This run uses the IHP SG13G2 PDK with a modified .lib file. The gates' delay, capacitance and power values were changed, so the results differ from those of the original IHP SG13G2. The other PDK files (.lef, .gds, wire RC) are unchanged.

File: src/rtl/rps_round_judge.sv
// Rock/paper/scissors round judge.
// Collects one move per player, judges the round (or declares a forfeit
// after a timeout), then presents matchresult around a single round_pulse
// so the downstream score counter sees a stable result on both its edges.
module rps_round_judge #(
  parameter int TIMEOUT_CYCLES = 1000,
  parameter int CW             = 10
) (
  input  logic       clk,
  input  logic       resetn,       // asynchronous, active-high despite the name
  input  logic       p1_valid,
  input  logic [1:0] p1_move,
  input  logic       p2_valid,
  input  logic [1:0] p2_move,
  input  logic       game_over,
  output logic       p1_ack,
  output logic       p2_ack,
  output logic [1:0] matchresult,
  output logic       round_pulse,
  output logic       busy
);

  typedef enum logic [2:0] {IDLE, HAVE1, HAVE2, JUDGE, PULSE, HOLD} state_t;

  state_t          state, state_nx;
  logic [CW-1:0]   cnt, cnt_nx;
  logic [1:0]      mv1, mv2, mv1_nx, mv2_nx, mr_nx;
  logic            ok1, ok2, acc1, acc2, tout;

  // 01 rock, 10 paper, 11 scissors; 01 draw, 10 p1 wins, 11 p2 wins
  function automatic logic [1:0] judge(input logic [1:0] a, input logic [1:0] b);
    if (a == b) return 2'b01;
    if ((a == 2'b01 && b == 2'b11) || (a == 2'b10 && b == 2'b01) ||
        (a == 2'b11 && b == 2'b10)) return 2'b10;
    return 2'b11;
  endfunction

  // Next-state, acceptance and next-result decode
  always_comb begin
    state_nx = state;
    cnt_nx   = cnt;
    mv1_nx   = mv1;
    mv2_nx   = mv2;
    mr_nx    = matchresult;
    acc1     = 1'b0;
    acc2     = 1'b0;
    ok1      = p1_valid && (p1_move != 2'b00);
    ok2      = p2_valid && (p2_move != 2'b00);
    tout     = (cnt == CW'(TIMEOUT_CYCLES - 1));
    case (state)
      IDLE: begin
        // game_over only blocks the start of a round, never one in flight
        acc1   = ok1 && !game_over;
        acc2   = ok2 && !game_over;
        cnt_nx = '0;
        if (acc1) mv1_nx = p1_move;
        if (acc2) mv2_nx = p2_move;
        if (acc1 && acc2) begin
          state_nx = JUDGE;
          mr_nx    = judge(p1_move, p2_move);
        end else if (acc1) begin
          state_nx = HAVE1;
        end else if (acc2) begin
          state_nx = HAVE2;
        end
      end
      HAVE1: begin
        acc2   = ok2;
        cnt_nx = cnt + 1'b1;
        // a late move on the timeout edge still counts as a real move
        if (acc2) begin
          mv2_nx   = p2_move;
          state_nx = JUDGE;
          mr_nx    = judge(mv1, p2_move);
        end else if (tout) begin
          state_nx = JUDGE;
          mr_nx    = 2'b10;
        end
      end
      HAVE2: begin
        acc1   = ok1;
        cnt_nx = cnt + 1'b1;
        if (acc1) begin
          mv1_nx   = p1_move;
          state_nx = JUDGE;
          mr_nx    = judge(p1_move, mv2);
        end else if (tout) begin
          state_nx = JUDGE;
          mr_nx    = 2'b11;
        end
      end
      JUDGE:   state_nx = PULSE;
      PULSE:   state_nx = HOLD;
      HOLD: begin
        state_nx = IDLE;
        mr_nx    = 2'b00;
        mv1_nx   = 2'b00;
        mv2_nx   = 2'b00;
      end
      default: state_nx = IDLE;
    endcase
  end

  // State, counter, latched moves and registered outputs
  always_ff @(posedge clk or posedge resetn) begin
    if (resetn) begin
      state       <= IDLE;
      cnt         <= '0;
      mv1         <= 2'b00;
      mv2         <= 2'b00;
      matchresult <= 2'b00;
      round_pulse <= 1'b0;
      p1_ack      <= 1'b0;
      p2_ack      <= 1'b0;
      busy        <= 1'b0;
    end else begin
      state       <= state_nx;
      cnt         <= cnt_nx;
      mv1         <= mv1_nx;
      mv2         <= mv2_nx;
      matchresult <= mr_nx;
      round_pulse <= (state == JUDGE);
      p1_ack      <= acc1;
      p2_ack      <= acc2;
      busy        <= (state_nx != IDLE);
    end
  end

endmodule

File: config.mk
export PLATFORM = ihp-sg13g2
export DESIGN_NAME = rps_round_judge
export DESIGN_NICKNAME = d
export VERILOG_FILES = /design/src/rtl/rps_round_judge.sv
export SDC_FILE = /design/constraint.sdc
export NUM_CORES = 1
export LEC_CHECK = 0
export BUFFER_PORTS_ARGS = -buffer_cell sg13g2_buf_2
export CELL_PAD_IN_SITES_DETAIL_PLACEMENT = 1
export CELL_PAD_IN_SITES_GLOBAL_PLACEMENT = 1
export CORE_MARGIN = 20
export CORE_UTILIZATION = 47
export CTS_CLUSTER_DIAMETER = 50
export CTS_CLUSTER_SIZE = 5
export DETAILED_ROUTE_END_ITERATION = 6
export GPL_ROUTABILITY_DRIVEN = 0
export GPL_TIMING_DRIVEN = 0
export HOLD_SLACK_MARGIN = 0.02
export LIB_FILES = /design/modified/sg13g2_stdcell_typ_1p20V_25C.lib
export PLACE_DENSITY = 0.82
export SYNTH_ARGS = -nofsm -noshare
export SYNTH_HDL_FRONTEND = slang
export SYNTH_SLANG_ARGS = --single-unit
File: constraint.sdc
create_clock -name clk -period 1.2 [get_ports clk]
set_input_delay 0.18 -clock clk [delete_from_list [all_inputs] [get_ports clk]]
set_output_delay 0.18 -clock clk [all_outputs]
set_load 0.01 [all_outputs]
File: ihp-sg13g2_excerpts/config.mk
# Some lines of ihp-sg13g2/config.mk
# A value set with ?= is a default, which the design's own settings replace.
export DONT_USE_CELLS += \
sg13g2_lgcp_1 \
sg13g2_sighold \
sg13g2_slgcp_1 \
sg13g2_dfrbp_2
export IO_PLACER_V ?= Metal2
export IO_PLACER_H ?= Metal3
export MIN_ROUTING_LAYER    ?= Metal2
export MAX_ROUTING_LAYER    ?= Metal5
File: ihp-sg13g2_excerpts/tech.lef
# Some lines of ihp-sg13g2/lef/sg13g2_tech.lef
LAYER Metal2
  TYPE ROUTING ;
  DIRECTION VERTICAL ;
  PITCH 0.48 ;
  WIDTH 0.20 ;
END Metal2
LAYER Metal3
  TYPE ROUTING ;
  DIRECTION HORIZONTAL ;
  PITCH 0.42 ;
  WIDTH 0.20 ;
END Metal3
LAYER Metal4
  TYPE ROUTING ;
  DIRECTION VERTICAL ;
  PITCH 0.48 ;
  WIDTH 0.20 ;
END Metal4
LAYER Metal5
  TYPE ROUTING ;
  DIRECTION HORIZONTAL ;
  PITCH 0.42 ;
  WIDTH 0.20 ;
END Metal5
# Some lines of ihp-sg13g2/lef/sg13g2_stdcell.lef
SITE CoreSite
  CLASS CORE ;
  SIZE 0.48 BY 3.78 ;
END CoreSite
File: ihp-sg13g2_excerpts/setRC.tcl
# Some lines of ihp-sg13g2/setRC.tcl
# kohm/um and pF/um, for estimates until the routed wires are extracted.
set_layer_rc -layer Metal2 -resistance 2.53519E-03 -capacitance 1.69121E-04
set_layer_rc -layer Metal3 -resistance 1.54329E-03 -capacitance 1.82832E-04
set_layer_rc -layer Metal4 -resistance 6.31424E-04 -capacitance 1.66454E-04
set_layer_rc -layer Metal5 -resistance 6.84051E-04 -capacitance 8.57431E-05
set_wire_rc -signal -resistance 2.07259E-03 -capacitance 1.73072E-04
set_wire_rc -clock -resistance 2.48603E-03 -capacitance 1.44812E-04
File: ihp-sg13g2_excerpts/modified/cells.lib
/* modified .lib (not the original values) */
/* Excerpt of the modified library that the flow read. It holds, for a selection of cell families,
   the type with the most total area after synthesis of the first run. Some cells of the worst setup
   path after synthesis of the first run are included. Some of that path's arcs have their delay
   table, with only the index points near the path's slews and loads. Where several tables fit an
   arc's edges, the slowest sets its delay; tables that set no delay on this path are left out.
   Further tables are examples, with their first few index points only. Everything else is left out.
   */
/* /design/modified/sg13g2_stdcell_typ_1p20V_25C.lib (modified) */
library (sg13g2_stdcell_typ_1p20V_25C) {
  delay_model : table_lookup;
  capacitive_load_unit (1,pf);
  leakage_power_unit : "1pW";
  time_unit : "1ns";
  voltage_unit : "1V";
  input_threshold_pct_fall : 50;
  input_threshold_pct_rise : 50;
  nom_voltage : 1.2;
  output_threshold_pct_fall : 50;
  output_threshold_pct_rise : 50;
  slew_lower_threshold_pct_fall : 20;
  slew_lower_threshold_pct_rise : 20;
  slew_upper_threshold_pct_fall : 80;
  slew_upper_threshold_pct_rise : 80;
  power_lut_template (POWER_7x7ds1) {
    variable_1 : input_transition_time;
    variable_2 : total_output_net_capacitance;
  }
  lu_table_template (TIMING_DELAY_7x7ds1) {
    variable_1 : input_net_transition;
    variable_2 : total_output_net_capacitance;
  }
  power_lut_template (passive_POWER_7x1ds1) {
    variable_1 : input_transition_time;
  }
  cell (sg13g2_a21o_1) {
    area : 12.7008;
    pin (X) {
      direction : "output";
      function : "((A1*A2)+B1)";
      timing () {
        related_pin : "A2";
        timing_sense : positive_unate;
        timing_type : combinational;
        when : "!B1";
        cell_fall (TIMING_DELAY_7x7ds1) {
          index_1 ("0.0186, 0.0966, 0.174");
          index_2 ("0.001, 0.0234");
          values ( \
            "0.0844645, 0.138628", \
            "0.110715, 0.165431", \
            "0.128985, 0.184856" \
          );
        }
      }
    }
    pin (A1) {
      direction : "input";
      capacitance : 0.00312522;
    }
    pin (A2) {
      direction : "input";
      capacitance : 0.00322844;
    }
    pin (B1) {
      direction : "input";
      capacitance : 0.00302637;
    }
  }
  cell (sg13g2_a22oi_1) {
    area : 10.8486;
    cell_leakage_power : 138.865;
    pin (Y) {
      direction : "output";
      function : "!((A1*A2)+(B1*B2))";
    }
    pin (A1) {
      direction : "input";
      capacitance : 0.00356915;
    }
    pin (A2) {
      direction : "input";
      capacitance : 0.00356004;
    }
    pin (B1) {
      direction : "input";
      capacitance : 0.00349355;
    }
    pin (B2) {
      direction : "input";
      capacitance : 0.0034677;
    }
  }
  cell (sg13g2_and2_1) {
    area : 9.072;
    cell_leakage_power : 218.8;
    pin (X) {
      direction : "output";
      function : "(A*B)";
      timing () {
        related_pin : "A";
        timing_sense : positive_unate;
        timing_type : combinational;
        cell_rise (TIMING_DELAY_7x7ds1) {
          index_1 ("0.0186, 0.0966");
          index_2 ("0.001, 0.0234, 0.039");
          values ( \
            "0.051712, 0.105364, 0.139452", \
            "0.07682, 0.131231, 0.16526" \
          );
        }
      }
    }
    pin (A) {
      direction : "input";
      capacitance : 0.0030765;
    }
    pin (B) {
      direction : "input";
      capacitance : 0.00306871;
    }
  }
  cell (sg13g2_buf_8) {
    area : 23.5872;
    cell_leakage_power : 658.056;
    pin (X) {
      direction : "output";
      function : "A";
      timing () {
        related_pin : "A";
        timing_sense : positive_unate;
        timing_type : combinational;
        cell_rise (TIMING_DELAY_7x7ds1) {
          index_1 ("0.0186, 0.0966, 0.174");
          index_2 ("0.001, 0.1872, 0.312");
          values ( \
            "0.0508421, 0.117127, 0.157046", \
            "0.0852474, 0.152602, 0.192386", \
            "0.107631, 0.176773, 0.216471" \
          );
        }
      }
    }
    pin (A) {
      direction : "input";
      capacitance : 0.00899407;
    }
  }
  cell (sg13g2_dfrbpq_1) {
    area : 48.9888;
    cell_leakage_power : 867.877;
    pin (Q) {
      direction : "output";
      function : "IQ";
      timing () {
        related_pin : "CLK";
        timing_sense : non_unate;
        timing_type : rising_edge;
        cell_rise (TIMING_DELAY_7x7ds1) {
          index_1 ("0.0186, 0.0966");
          index_2 ("0.001, 0.0234");
          values ( \
            "0.164128, 0.232634", \
            "0.203577, 0.272687" \
          );
        }
      }
    }
    pin (CLK) {
      direction : "input";
      capacitance : 0.00271429;
      internal_power () {
        rise_power (passive_POWER_7x1ds1) {
          index_1 ("0.0186, 0.0966, 0.174");
          values ( \
            "0.0117096, 0.0113001, 0.0113281" \
          );
        }
      }
    }
    pin (D) {
      direction : "input";
      capacitance : 0.00139123;
    }
    pin (RESET_B) {
      direction : "input";
      capacitance : 0.00498493;
    }
    ff (IQ,IQN) {
      clear : "RESET_B'";
      clocked_on : "CLK";
      next_state : "D";
    }
  }
  cell (sg13g2_inv_1) {
    area : 5.4432;
    cell_leakage_power : 80.6441;
    pin (Y) {
      direction : "output";
      function : "!(A)";
      timing () {
        related_pin : "A";
        timing_sense : negative_unate;
        timing_type : combinational;
        cell_rise (TIMING_DELAY_7x7ds1) {
          index_1 ("0.0186, 0.0966");
          index_2 ("0.001, 0.0234, 0.039");
          values ( \
            "0.0154235, 0.0636727, 0.0961028", \
            "0.0298751, 0.0955342, 0.129256" \
          );
        }
      }
    }
    pin (A) {
      direction : "input";
      capacitance : 0.00286745;
    }
  }
  cell (sg13g2_mux2_1) {
    area : 18.144;
    cell_leakage_power : 335.021;
    pin (X) {
      direction : "output";
      function : "(!S*A0)+(S*A1)";
      timing () {
        related_pin : "S";
        timing_sense : negative_unate;
        timing_type : combinational;
        when : "(A0 * !A1)";
        cell_fall (TIMING_DELAY_7x7ds1) {
          index_1 ("0.0966, 0.174, 0.3294");
          index_2 ("0.001, 0.0234");
          values ( \
            "0.147913, 0.204677", \
            "0.166209, 0.222872", \
            "0.192453, 0.249196" \
          );
        }
      }
    }
    pin (A0) {
      direction : "input";
      capacitance : 0.00378155;
    }
    pin (A1) {
      direction : "input";
      capacitance : 0.00392307;
    }
    pin (S) {
      direction : "input";
      capacitance : 0.00686842;
    }
  }
  cell (sg13g2_nand2_1) {
    area : 7.2576;
    cell_leakage_power : 69.8712;
    pin (Y) {
      direction : "output";
      function : "!(A*B)";
    }
    pin (A) {
      direction : "input";
      capacitance : 0.00380943;
    }
    pin (B) {
      direction : "input";
      capacitance : 0.00393112;
    }
  }
  cell (sg13g2_nand2_2) {
    area : 10.8864;
    pin (Y) {
      direction : "output";
      function : "!(A*B)";
      timing () {
        related_pin : "B";
        timing_sense : negative_unate;
        timing_type : combinational;
        cell_fall (TIMING_DELAY_7x7ds1) {
          index_1 ("0.0186, 0.0966");
          index_2 ("0.001, 0.0468");
          values ( \
            "0.029515, 0.117203", \
            "0.0504728, 0.149735" \
          );
        }
      }
    }
    pin (A) {
      direction : "input";
      capacitance : 0.00738094;
    }
    pin (B) {
      direction : "input";
      capacitance : 0.00754133;
    }
  }
  cell (sg13g2_nor2_1) {
    area : 7.2576;
    cell_leakage_power : 109.459;
    pin (Y) {
      direction : "output";
      function : "!(A+B)";
      internal_power () {
        related_pin : "B";
        rise_power (POWER_7x7ds1) {
          index_1 ("0.0186, 0.0966, 0.174");
          index_2 ("0.001, 0.0234");
          values ( \
            "0.00270526, 0.00321125", \
            "0.00260423, 0.00290449", \
            "0.00279085, 0.0028777" \
          );
        }
      }
    }
    pin (A) {
      direction : "input";
      capacitance : 0.00325353;
    }
    pin (B) {
      direction : "input";
      capacitance : 0.00312339;
    }
  }
  cell (sg13g2_nor3_2) {
    area : 16.3296;
    pin (Y) {
      direction : "output";
      function : "!(A+B+C)";
      timing () {
        related_pin : "C";
        timing_sense : negative_unate;
        timing_type : combinational;
        cell_rise (TIMING_DELAY_7x7ds1) {
          index_1 ("0.0186, 0.0966, 0.174");
          index_2 ("0.001, 0.0468");
          values ( \
            "0.0273158, 0.14958", \
            "0.0410212, 0.166875", \
            "0.0494367, 0.184934" \
          );
        }
      }
    }
    pin (A) {
      direction : "input";
      capacitance : 0.00616287;
    }
    pin (B) {
      direction : "input";
      capacitance : 0.00615443;
    }
    pin (C) {
      direction : "input";
      capacitance : 0.00596188;
    }
  }
  cell (sg13g2_o21ai_1) {
    area : 9.072;
    cell_leakage_power : 146.902;
    pin (Y) {
      direction : "output";
      function : "!((A1+A2)*B1)";
      timing () {
        related_pin : "A1";
        timing_sense : negative_unate;
        timing_type : combinational;
        cell_rise (TIMING_DELAY_7x7ds1) {
          index_1 ("0.0186, 0.0966");
          index_2 ("0.001, 0.0234");
          values ( \
            "0.0507995, 0.169957", \
            "0.0724647, 0.194584" \
          );
        }
      }
    }
    pin (A1) {
      direction : "input";
      capacitance : 0.00394471;
    }
    pin (A2) {
      direction : "input";
      capacitance : 0.0039085;
    }
    pin (B1) {
      direction : "input";
      capacitance : 0.00375527;
    }
  }
  cell (sg13g2_or2_1) {
    area : 9.072;
    cell_leakage_power : 96.5118;
    pin (X) {
      direction : "output";
      function : "(A+B)";
      timing () {
        related_pin : "A";
        timing_sense : positive_unate;
        timing_type : combinational;
        cell_rise (TIMING_DELAY_7x7ds1) {
          index_1 ("0.0186, 0.0966");
          index_2 ("0.001, 0.0234, 0.039");
          values ( \
            "0.0563667, 0.122341, 0.165774", \
            "0.0935304, 0.160028, 0.203514" \
          );
        }
      }
    }
    pin (A) {
      direction : "input";
      capacitance : 0.00261688;
    }
    pin (B) {
      direction : "input";
      capacitance : 0.00243495;
    }
  }
  cell (sg13g2_xor2_1) {
    area : 14.5152;
    cell_leakage_power : 170.032;
    pin (X) {
      direction : "output";
      function : "(A^B)";
      timing () {
        related_pin : "A";
        timing_sense : non_unate;
        timing_type : combinational;
        cell_rise (TIMING_DELAY_7x7ds1) {
          index_1 ("0.0186, 0.0966");
          index_2 ("0.001, 0.0234, 0.039");
          values ( \
            "0.0364102, 0.118214, 0.17424", \
            "0.0541506, 0.138736, 0.194945" \
          );
        }
      }
      internal_power () {
        related_pin : "B";
        rise_power (POWER_7x7ds1) {
          index_1 ("0.0186, 0.0966");
          index_2 ("0.001, 0.0234, 0.039");
          values ( \
            "0.00705047, 0.00663504, 0.00642026", \
            "0.00635904, 0.00630396, 0.0061652" \
          );
        }
      }
    }
    pin (A) {
      direction : "input";
      capacitance : 0.00798593;
    }
    pin (B) {
      direction : "input";
      capacitance : 0.0071385;
    }
  }
}
# results with the modified .lib
* The excerpt's cells in the synthesized netlist of the first run
Instances and area:
- dfrbpq_1 | number 23, total area 1126.7 µm²
- nor2_1 | number 20, total area 145.2 µm²
- xor2_1 | number 9, total area 130.6 µm²
- o21ai_1 | number 14, total area 127.0 µm²
- nand2_1 | number 15, total area 108.9 µm²
- a22oi_1 | number 7, total area 75.9 µm²
- buf_8 | number 3, total area 70.8 µm²
- a21o_1 | number 4, total area 50.8 µm²
- inv_1 | number 9, total area 49.0 µm²
- mux2_1 | number 2, total area 36.3 µm²
- and2_1 | number 2, total area 18.1 µm²
- or2_1 | number 2, total area 18.1 µm²
- nor3_2 | number 1, total area 16.3 µm²
- nand2_2 | number 1, total area 10.9 µm²
- types not in the excerpt (16) | number 47, total area 535.2 µm²
- all cells | number 159, total area 2519.9 µm²

* Cell delays on the worst setup path before layout of the first run
Ideal clock, no wire load.
Launch: path kind register to register, launch clock arrival 0.0000 ns
Arc by arc:
- dfrbpq_1 | timing arc CLK to Q, edge in and out rise to rise, input transition 0.0000 ns, fanout 5, load 0.0203 pF, arc delay 0.2136 ns, output arrival 0.2136 ns
- nand4_1 | timing arc D to Y, edge in and out rise to fall, input transition 0.0957 ns, fanout 1, load 0.0058 pF, arc delay 0.1295 ns, output arrival 0.3430 ns
- nor3_2 | timing arc C to Y, edge in and out fall to rise, input transition 0.0931 ns, fanout 1, load 0.0079 pF, arc delay 0.0592 ns, output arrival 0.4023 ns
- nand2_2 | timing arc B to Y, edge in and out rise to fall, input transition 0.0565 ns, fanout 5, load 0.0171 pF, arc delay 0.0725 ns, output arrival 0.4748 ns
- a21o_1 | timing arc A2 to X, edge in and out fall to fall, input transition 0.0581 ns, fanout 1, load 0.0033 pF, arc delay 0.1034 ns, output arrival 0.5782 ns
- a22oi_1 | timing arc B1 to Y, edge in and out fall to rise, input transition 0.0243 ns, fanout 2, load 0.0139 pF, arc delay 0.1138 ns, output arrival 0.6920 ns
- mux2_1 | timing arc S to X, edge in and out rise to fall, input transition 0.1296 ns, fanout 1, load 0.0014 pF, arc delay 0.1567 ns, output arrival 0.8487 ns
End of the path: data arrival time 0.8487 ns, data required time 1.0737 ns, setup slack 0.2250 ns

# results with the modified .lib
==> results of run 1 <==
-- critical path: cells and delay by family, from the launching register on --
family | cells | cell delay (ns)
simple gates | 4 | 0.42
xor+xnor | 1 | 0.09
buf+inv | 3 | 0.29
flops | 1 | 0.18
-- report_power, final --
part	switching [W]	internal [W]	total (W)
Clock	0.000168	0.000171	0.000339
Combinational	0.000562	0.000439	0.00100
Sequential	0.000132	0.00145	0.00159
Total	0.000862	0.00206	0.00293
-- metal layers --
metal	track usage [%]	part of all wire [%]	vias to the layer above
Metal1	-	-	614
Metal5	0	0	-
Metal2	14.7	57	538
Metal4	0	1.2	0
Metal3	7.87	42	14
-- state kept, by name, indices dropped and copies added, names as in the netlist --
name and cells:
matchresult 2, mv2 2, p1_ack 1, round_pulse 1, p2_ack 1, state 3
busy 1, mv1 2, cnt 10
-- layout make-up --
type                    instances  share of cell area [%]
multi-input cells             119                    42.8
flip-flops and latches         23                    40.7
plain buffers                   8                    6.03
repair buffers                 20                    5.90
clock buffers                   5                    2.62
inverters                       9                    1.77
clock inverters                 1                   0.197
-- per-stage QoR --
stage	instances	cell area, µm²	utilization [%]	total power (W)	setup WS [ns]
final	185	2770	55.8	0.00293	0.100
after global routing	185	2770	55.8	0.00311	0.00460
after CTS	185	2760	55.6	0.00293	0.0493
after detailed placement	179	2680	54.1	0.00259	0.0532
after global placement	169	2610	52.6	0.00251	0.130
after floorplan	159	2520	-	0.00230	0.225
-- cells by family after synthesis --
logic type                after synthesis  share of synthesized area, %
DFF                                    23                          44.7
buffers and inverters                  17                          8.57
xor gates and xnor gates               13                          7.49
and+or+nand+nor                        74                          25.7
AOI/OAI and AO/OA                      30                          12.1
muxes                                   2                          1.44
-- Yosys cell counts --
library cell	n	area [µm²]
sg13g2_nand3_1	8	72.6
sg13g2_buf_16	1	45.4
sg13g2_nor2_1	20	145
sg13g2_nand2_1	15	109
sg13g2_a21o_1	4	50.8
sg13g2_or2_1	2	18.1
sg13g2_a221oi_1	1	14.5
sg13g2_nor2b_1	4	36.3
sg13g2_buf_8	3	70.8
sg13g2_nand2b_1	6	54.4
sg13g2_nor3_2	1	16.3
sg13g2_inv_1	9	49.0
sg13g2_and2_1	2	18.1
sg13g2_nand4_1	6	65.3
sg13g2_a21oi_1	4	36.3
sg13g2_nand2_2	1	10.9
sg13g2_a22oi_1	7	75.9
sg13g2_xor2_1	9	131
sg13g2_and4_2	1	16.3
sg13g2_buf_1	1	7.26
sg13g2_nor4_1	2	21.8
sg13g2_o21ai_1	14	127
sg13g2_mux2_1	2	36.3
sg13g2_nor2_2	1	10.9
sg13g2_or3_1	1	12.7
sg13g2_nand3b_1	1	12.7
sg13g2_nor3_1	3	27.2
sg13g2_xnor2_1	4	58.1
sg13g2_buf_4	3	43.5
sg13g2_dfrbpq_1	23	1130
-- cells in the final DEF, fill, tap and decap left out, drive strengths merged --
cell and n:
mux2 2, or2 2, buf 33, o21ai 14
nand2 16, nor4 2, xor2 9, a22oi 7
xnor2 4, inv 10, nor2 21, or3 1
nand2b 6, nand3 8, a21oi 4, nand4 6
dfrbpq 23, a21o 4, nor2b 4, and4 1
nand3b 1, nor3 4, a221oi 1, and2 2
-- what timing repair did --
item,CTS,global route
setup buffers,0,0
endpoints found under the setup margin,0,2
hold buffers,0,0
hold endpoints to repair,0,0
gates resized for setup,0,2
-- how the worst max path moves through the flow --
stage	slack [ns]	to
2_1_floorplan	0.22	matchresult[1]
3_3_place_gp	0.13	matchresult[1]
3_5_place_dp	0.05	mv2[0]
4_1_cts	0.05	cnt[8]
5_1_grt	0.005	mv2[0]
6_report	0.10	cnt[8]
==> results.cfg, run 1 <==
[critical_path]
cp_common_cell = sg13g2_nand4_1
r2r_setup_slack_ns = 0.10
reg2reg_from = state[2]
critical_path.slowest_cell = sg13g2_dfrbpq_1
crit-reg2reg-capture = cnt[8]
setup.worst_path.end_class = register
critical_path.startpoint_type = register
max_stage_delay_ns = 0.18
critical_path_data_required_time_ns = 1.25
worst_setup_path_type = reg2reg
timing.critical_path.from = state[2]
critical_path.cell_chain = buf_4, inv_1, buf_1, nand4_1, nor2_2, nand4_1, xor2_1, nor2_1
cp.arrival_ns = 1.15
crit_path_max_fanout = 8
r2r.worst_path.cells = 8

[global_routing]
grt_first_pass_wirelength_um = 7560
globalRouteOverflowTotal = 0
grt_max_degree = 9
grt_antenna_before_repair = 0
grt_usage_pct = 5.42
grt_pass1_vias = 1231

[cts]
cts.path.max_buffers = 2
clk-insertion-delay-late_ns = 0.18
numCtsBuffers = 5
clk_root_buffer_cell = sg13g2_buf_4
ctsHtreeMaxLevel = 2
cts.reportedPaths.clkPinSlew_ns = 0.05
cts_tree = built
clock_sinks = 23

[yosys]
synth_area_mm2 = 0.00252
synth.ff_latch_count = 23
synth.lib_cells_used.distinct = 30
synth.avg_cell_area_um2 = 15.9
mappedNetlistNets = 168
synthCells = 159
synth_warnings = 1
synth_seq_area_share_pct = 44.7

[status]
outcome = complete, no violations

[sta]
tightestPinTransition_ns = 0.299
finalClockSkew_ns = 0.00805
fin_tns_setup_ns = 0
timing.slew.headroom_pct = 88.1
rsz_0062_raised_after_global_routing = false
maxClockFrequency_ghz = 0.909
final.hold.worst_slack_ns = 0.172
drv_slew = 0
drv_fanout = 0
final.min_clock_period_ns = 1.10
timing.final.crit_share_pct = 91.6
hold_viol = 0
report.final.setup_viol = 0

[layout]
filler_cell_count = 345
area.sequential_mm2 = 0.00113
drive_above_1_share_pct = 15.1
final_net_count = 195
syn_to_final_growth_pct = 9.86
multiInputGateArea_mm2 = 0.00118
diodes = 0

[worst_hold_path]
whs_path_depth = 3
hold_path_class = in2reg
min_to = mv1[0]
worstHoldStart = p1_move[0]

[routing]
dr.pass1.iters = 4
metal3WireLength_um = 1890
drt_wl_cell_um = 24.3
detail-route-antenna-nets = 0
vias_per_cell = 6.30
post-route-drc-count = 0
route.layer.metal2.wl_um = 2550
via_count = 1166
metal4RoutedLength_um = 55
first_iter_violations = 118
postRouteWirelength_um = 4490

[pwr]
pwr_density_cell_mw_per_mm2 = 1060
leakagePower_nw = 143
irDropWorstVdd_mv = 8.31

[floorplan]
floorplan.tapcells = 0
die_x_um = 113
floorplan.die_area_mm2 = 0.0128
effective_utilization_at_floorplan_pct = 50.8
fp.coreArea_mm2 = 0.00496
dieHeight_um = 113
io_pins = 15
placementRows = 18

[placement]
port-buffer-count = 10
post-dp-hpwl_um = 3500

[flow_run]
cap_violations = 0
(Power assumes the default switching activity.)
==> inputs of run 2 (changes only) <==
--- a/config.mk
+++ b/config.mk
@@ -17,7 +17,7 @@
 export GPL_TIMING_DRIVEN = 0
 export HOLD_SLACK_MARGIN = 0.02
 export LIB_FILES = /design/modified/sg13g2_stdcell_typ_1p20V_25C.lib
-export PLACE_DENSITY = 0.82
+export PLACE_DENSITY_LB_ADDON = 0.1
 export SYNTH_ARGS = -nofsm -noshare
 export SYNTH_HDL_FRONTEND = slang
 export SYNTH_SLANG_ARGS = --single-unit
# results with the modified .lib
==> results.cfg, run 2 (synthesized netlist as in run 1, its figures left out) <==
[critical_path]
critical_path.startpoint_type = register
r2r.worst_path.cells = 8
cp.arrival_ns = 1.17
worst_setup_path_type = reg2reg
r2r_setup_slack_ns = 0.09
reg2reg_from = state[0]
crit-reg2reg-capture = cnt[8]
crit_path_max_fanout = 8
setup.worst_path.end_class = register
critical_path_data_required_time_ns = 1.25

[placement]
post-dp-hpwl_um = 3680
port-buffer-count = 10
placedInstanceArea_mm2 = 0.00268

[layout]
max_ffs_per_register = 10
final_design_area_no_fill_mm2 = 0.00277
largestRegisters = cnt (10), state (3)
most_common_cell_after_layout_fill_and_taps_aside = sg13g2_dfrbpq_1
final_net_count = 195
drive_above_1_share_pct = 14.6
filler_cell_count = 353
largest_register = cnt
diodes = 0
syn_to_final_growth_pct = 9.72
mostFrequentLayoutCells = 23 x sg13g2_dfrbpq_1, 20 x sg13g2_nor2_1, 15 x sg13g2_nand2_1

[worst_hold_path]
worstHoldStart = p1_move[0]
hold_path_class = in2reg
whs_path_depth = 3
min_to = mv1[0]

[sta]
finalClockSkew_ns = 0.00393
drv_slew = 0
hold_viol = 0
fin_tns_setup_ns = 0
timing.slew.headroom_pct = 88.2
tightestPinTransition_ns = 0.296
drv_fanout = 0
report.final.setup_viol = 0
timing.final.crit_share_pct = 92.6
final.min_clock_period_ns = 1.11
maxClockFrequency_ghz = 0.900
rsz_0062_raised_after_global_routing = false

[floorplan]
placementRows = 18
dieHeight_um = 113
io_pins = 15
fp.coreArea_mm2 = 0.00496
floorplan.die_area_mm2 = 0.0128
effective_utilization_at_floorplan_pct = 50.8
floorplan.tapcells = 0
die_x_um = 113

[routing]
post-route-drc-count = 0
vias_per_cell = 6.61
detail-route-antenna-nets = 0
postRouteWirelength_um = 4590
drt_wl_cell_um = 24.8
via_count = 1222
dr.pass1.iters = 4
first_iter_violations = 60

[global_routing]
globalRouteOverflowTotal = 0
grt_antenna_before_repair = 0
grt_first_pass_wirelength_um = 7570
grt_pass1_vias = 1237
grt_max_degree = 9
grt_usage_pct = 5.30

[cts]
cts.path.max_buffers = 2
cts_tree = built
number_of_hold_buffers_added_after_cts = 0
ctsHtreeMaxLevel = 2
numCtsBuffers = 5
clk_root_buffer_cell = sg13g2_buf_4
cts.reportedPaths.clkPinSlew_ns = 0.04
clk-insertion-delay-late_ns = 0.17
clock_sinks = 23

[flow_run]
cap_violations = 0

[status]
outcome = complete, no violations

[pwr]
leakagePower_nw = 143
irDropWorstVdd_mv = 5.78
pwr_density_cell_mw_per_mm2 = 1060
==> run 2: cell types whose count changed in the layout (fill, tap and decap cells not counted) <==
| cell | change |
|---|---|
| sg13g2_nand2_1 | +1 |
| sg13g2_nand2_2 | -1 |
==> run 2: layout make-up <==
cell class	instances	area, µm²	area share (%)
repair buffers	20	163	5.91
clock inverters	1	5.44	0.197
multi-input cells	119	1180	42.7
plain buffers	8	167	6.04
inverters	9	49.0	1.77
clock buffers	5	72.6	2.62
flip-flops and latches	23	1130	40.7
==> run 2: how the worst max path moves through the flow <==
stage               cells after the start  slack, ns        endpoint  startpoint
finish                                  8       0.09          cnt[8]    state[0]
global placement                        6       0.12  matchresult[0]      cnt[0]
global route                            8       0.01          cnt[8]    state[0]
CTS                                     8       0.07  matchresult[0]    state[0]
floorplan                               6       0.22  matchresult[1]      cnt[0]
detailed placement                      8       0.04  matchresult[0]  p2_move[0]
==> run 2: report_power, final <==
group          internal [W]  switching [W]
clock network      0.000171       0.000158
registers           0.00145       0.000128
logic              0.000439       0.000580
total               0.00206       0.000866
==> run 2: critical path: stages, from the launching register on <==
cell	delay, ns
sg13g2_dfrbpq_1	0.18
sg13g2_buf_4	0.07
sg13g2_buf_1	0.12
sg13g2_nand2_1	0.11
sg13g2_nand3_1	0.17
sg13g2_nor2_2	0.11
sg13g2_nand4_1	0.14
sg13g2_xor2_1	0.08
sg13g2_nor2_1	0.03
==> run 2: metal layers <==
| metal | wire [µm] | vias up | global-route usage, % |
|---|---|---|---|
| Metal4 | 111 | 0 | 0 |
| Metal2 | 2440 | 578 | 13.5 |
| Metal5 | 0 | - | 0 |
| Metal3 | 2040 | 32 | 8.33 |
| Metal1 | - | 612 | - |
==> run 2: repair_timing <==
action / in CTS / in global routing
resized for setup: 0 / 1
hold endpoints to repair: 0 / 0
setup buffers: 0 / 0
endpoints found under the setup margin: 0 / 1
==> run 2: through the flow <==
stage	total power (W)	instances	hold WS (ns)	worst slack (ns)	utilization [%]
3_3_place_gp	0.00253	169	0.290	0.121	52.6
5_1_grt	0.00310	185	0.171	0.0147	55.7
3_5_place_dp	0.00260	179	0.297	0.0368	54.1
4_1_cts	0.00294	185	0.172	0.0674	55.6
2_1_floorplan	0.00230	159	0.279	0.225	-
6_report	0.00293	185	0.172	0.0887	55.7
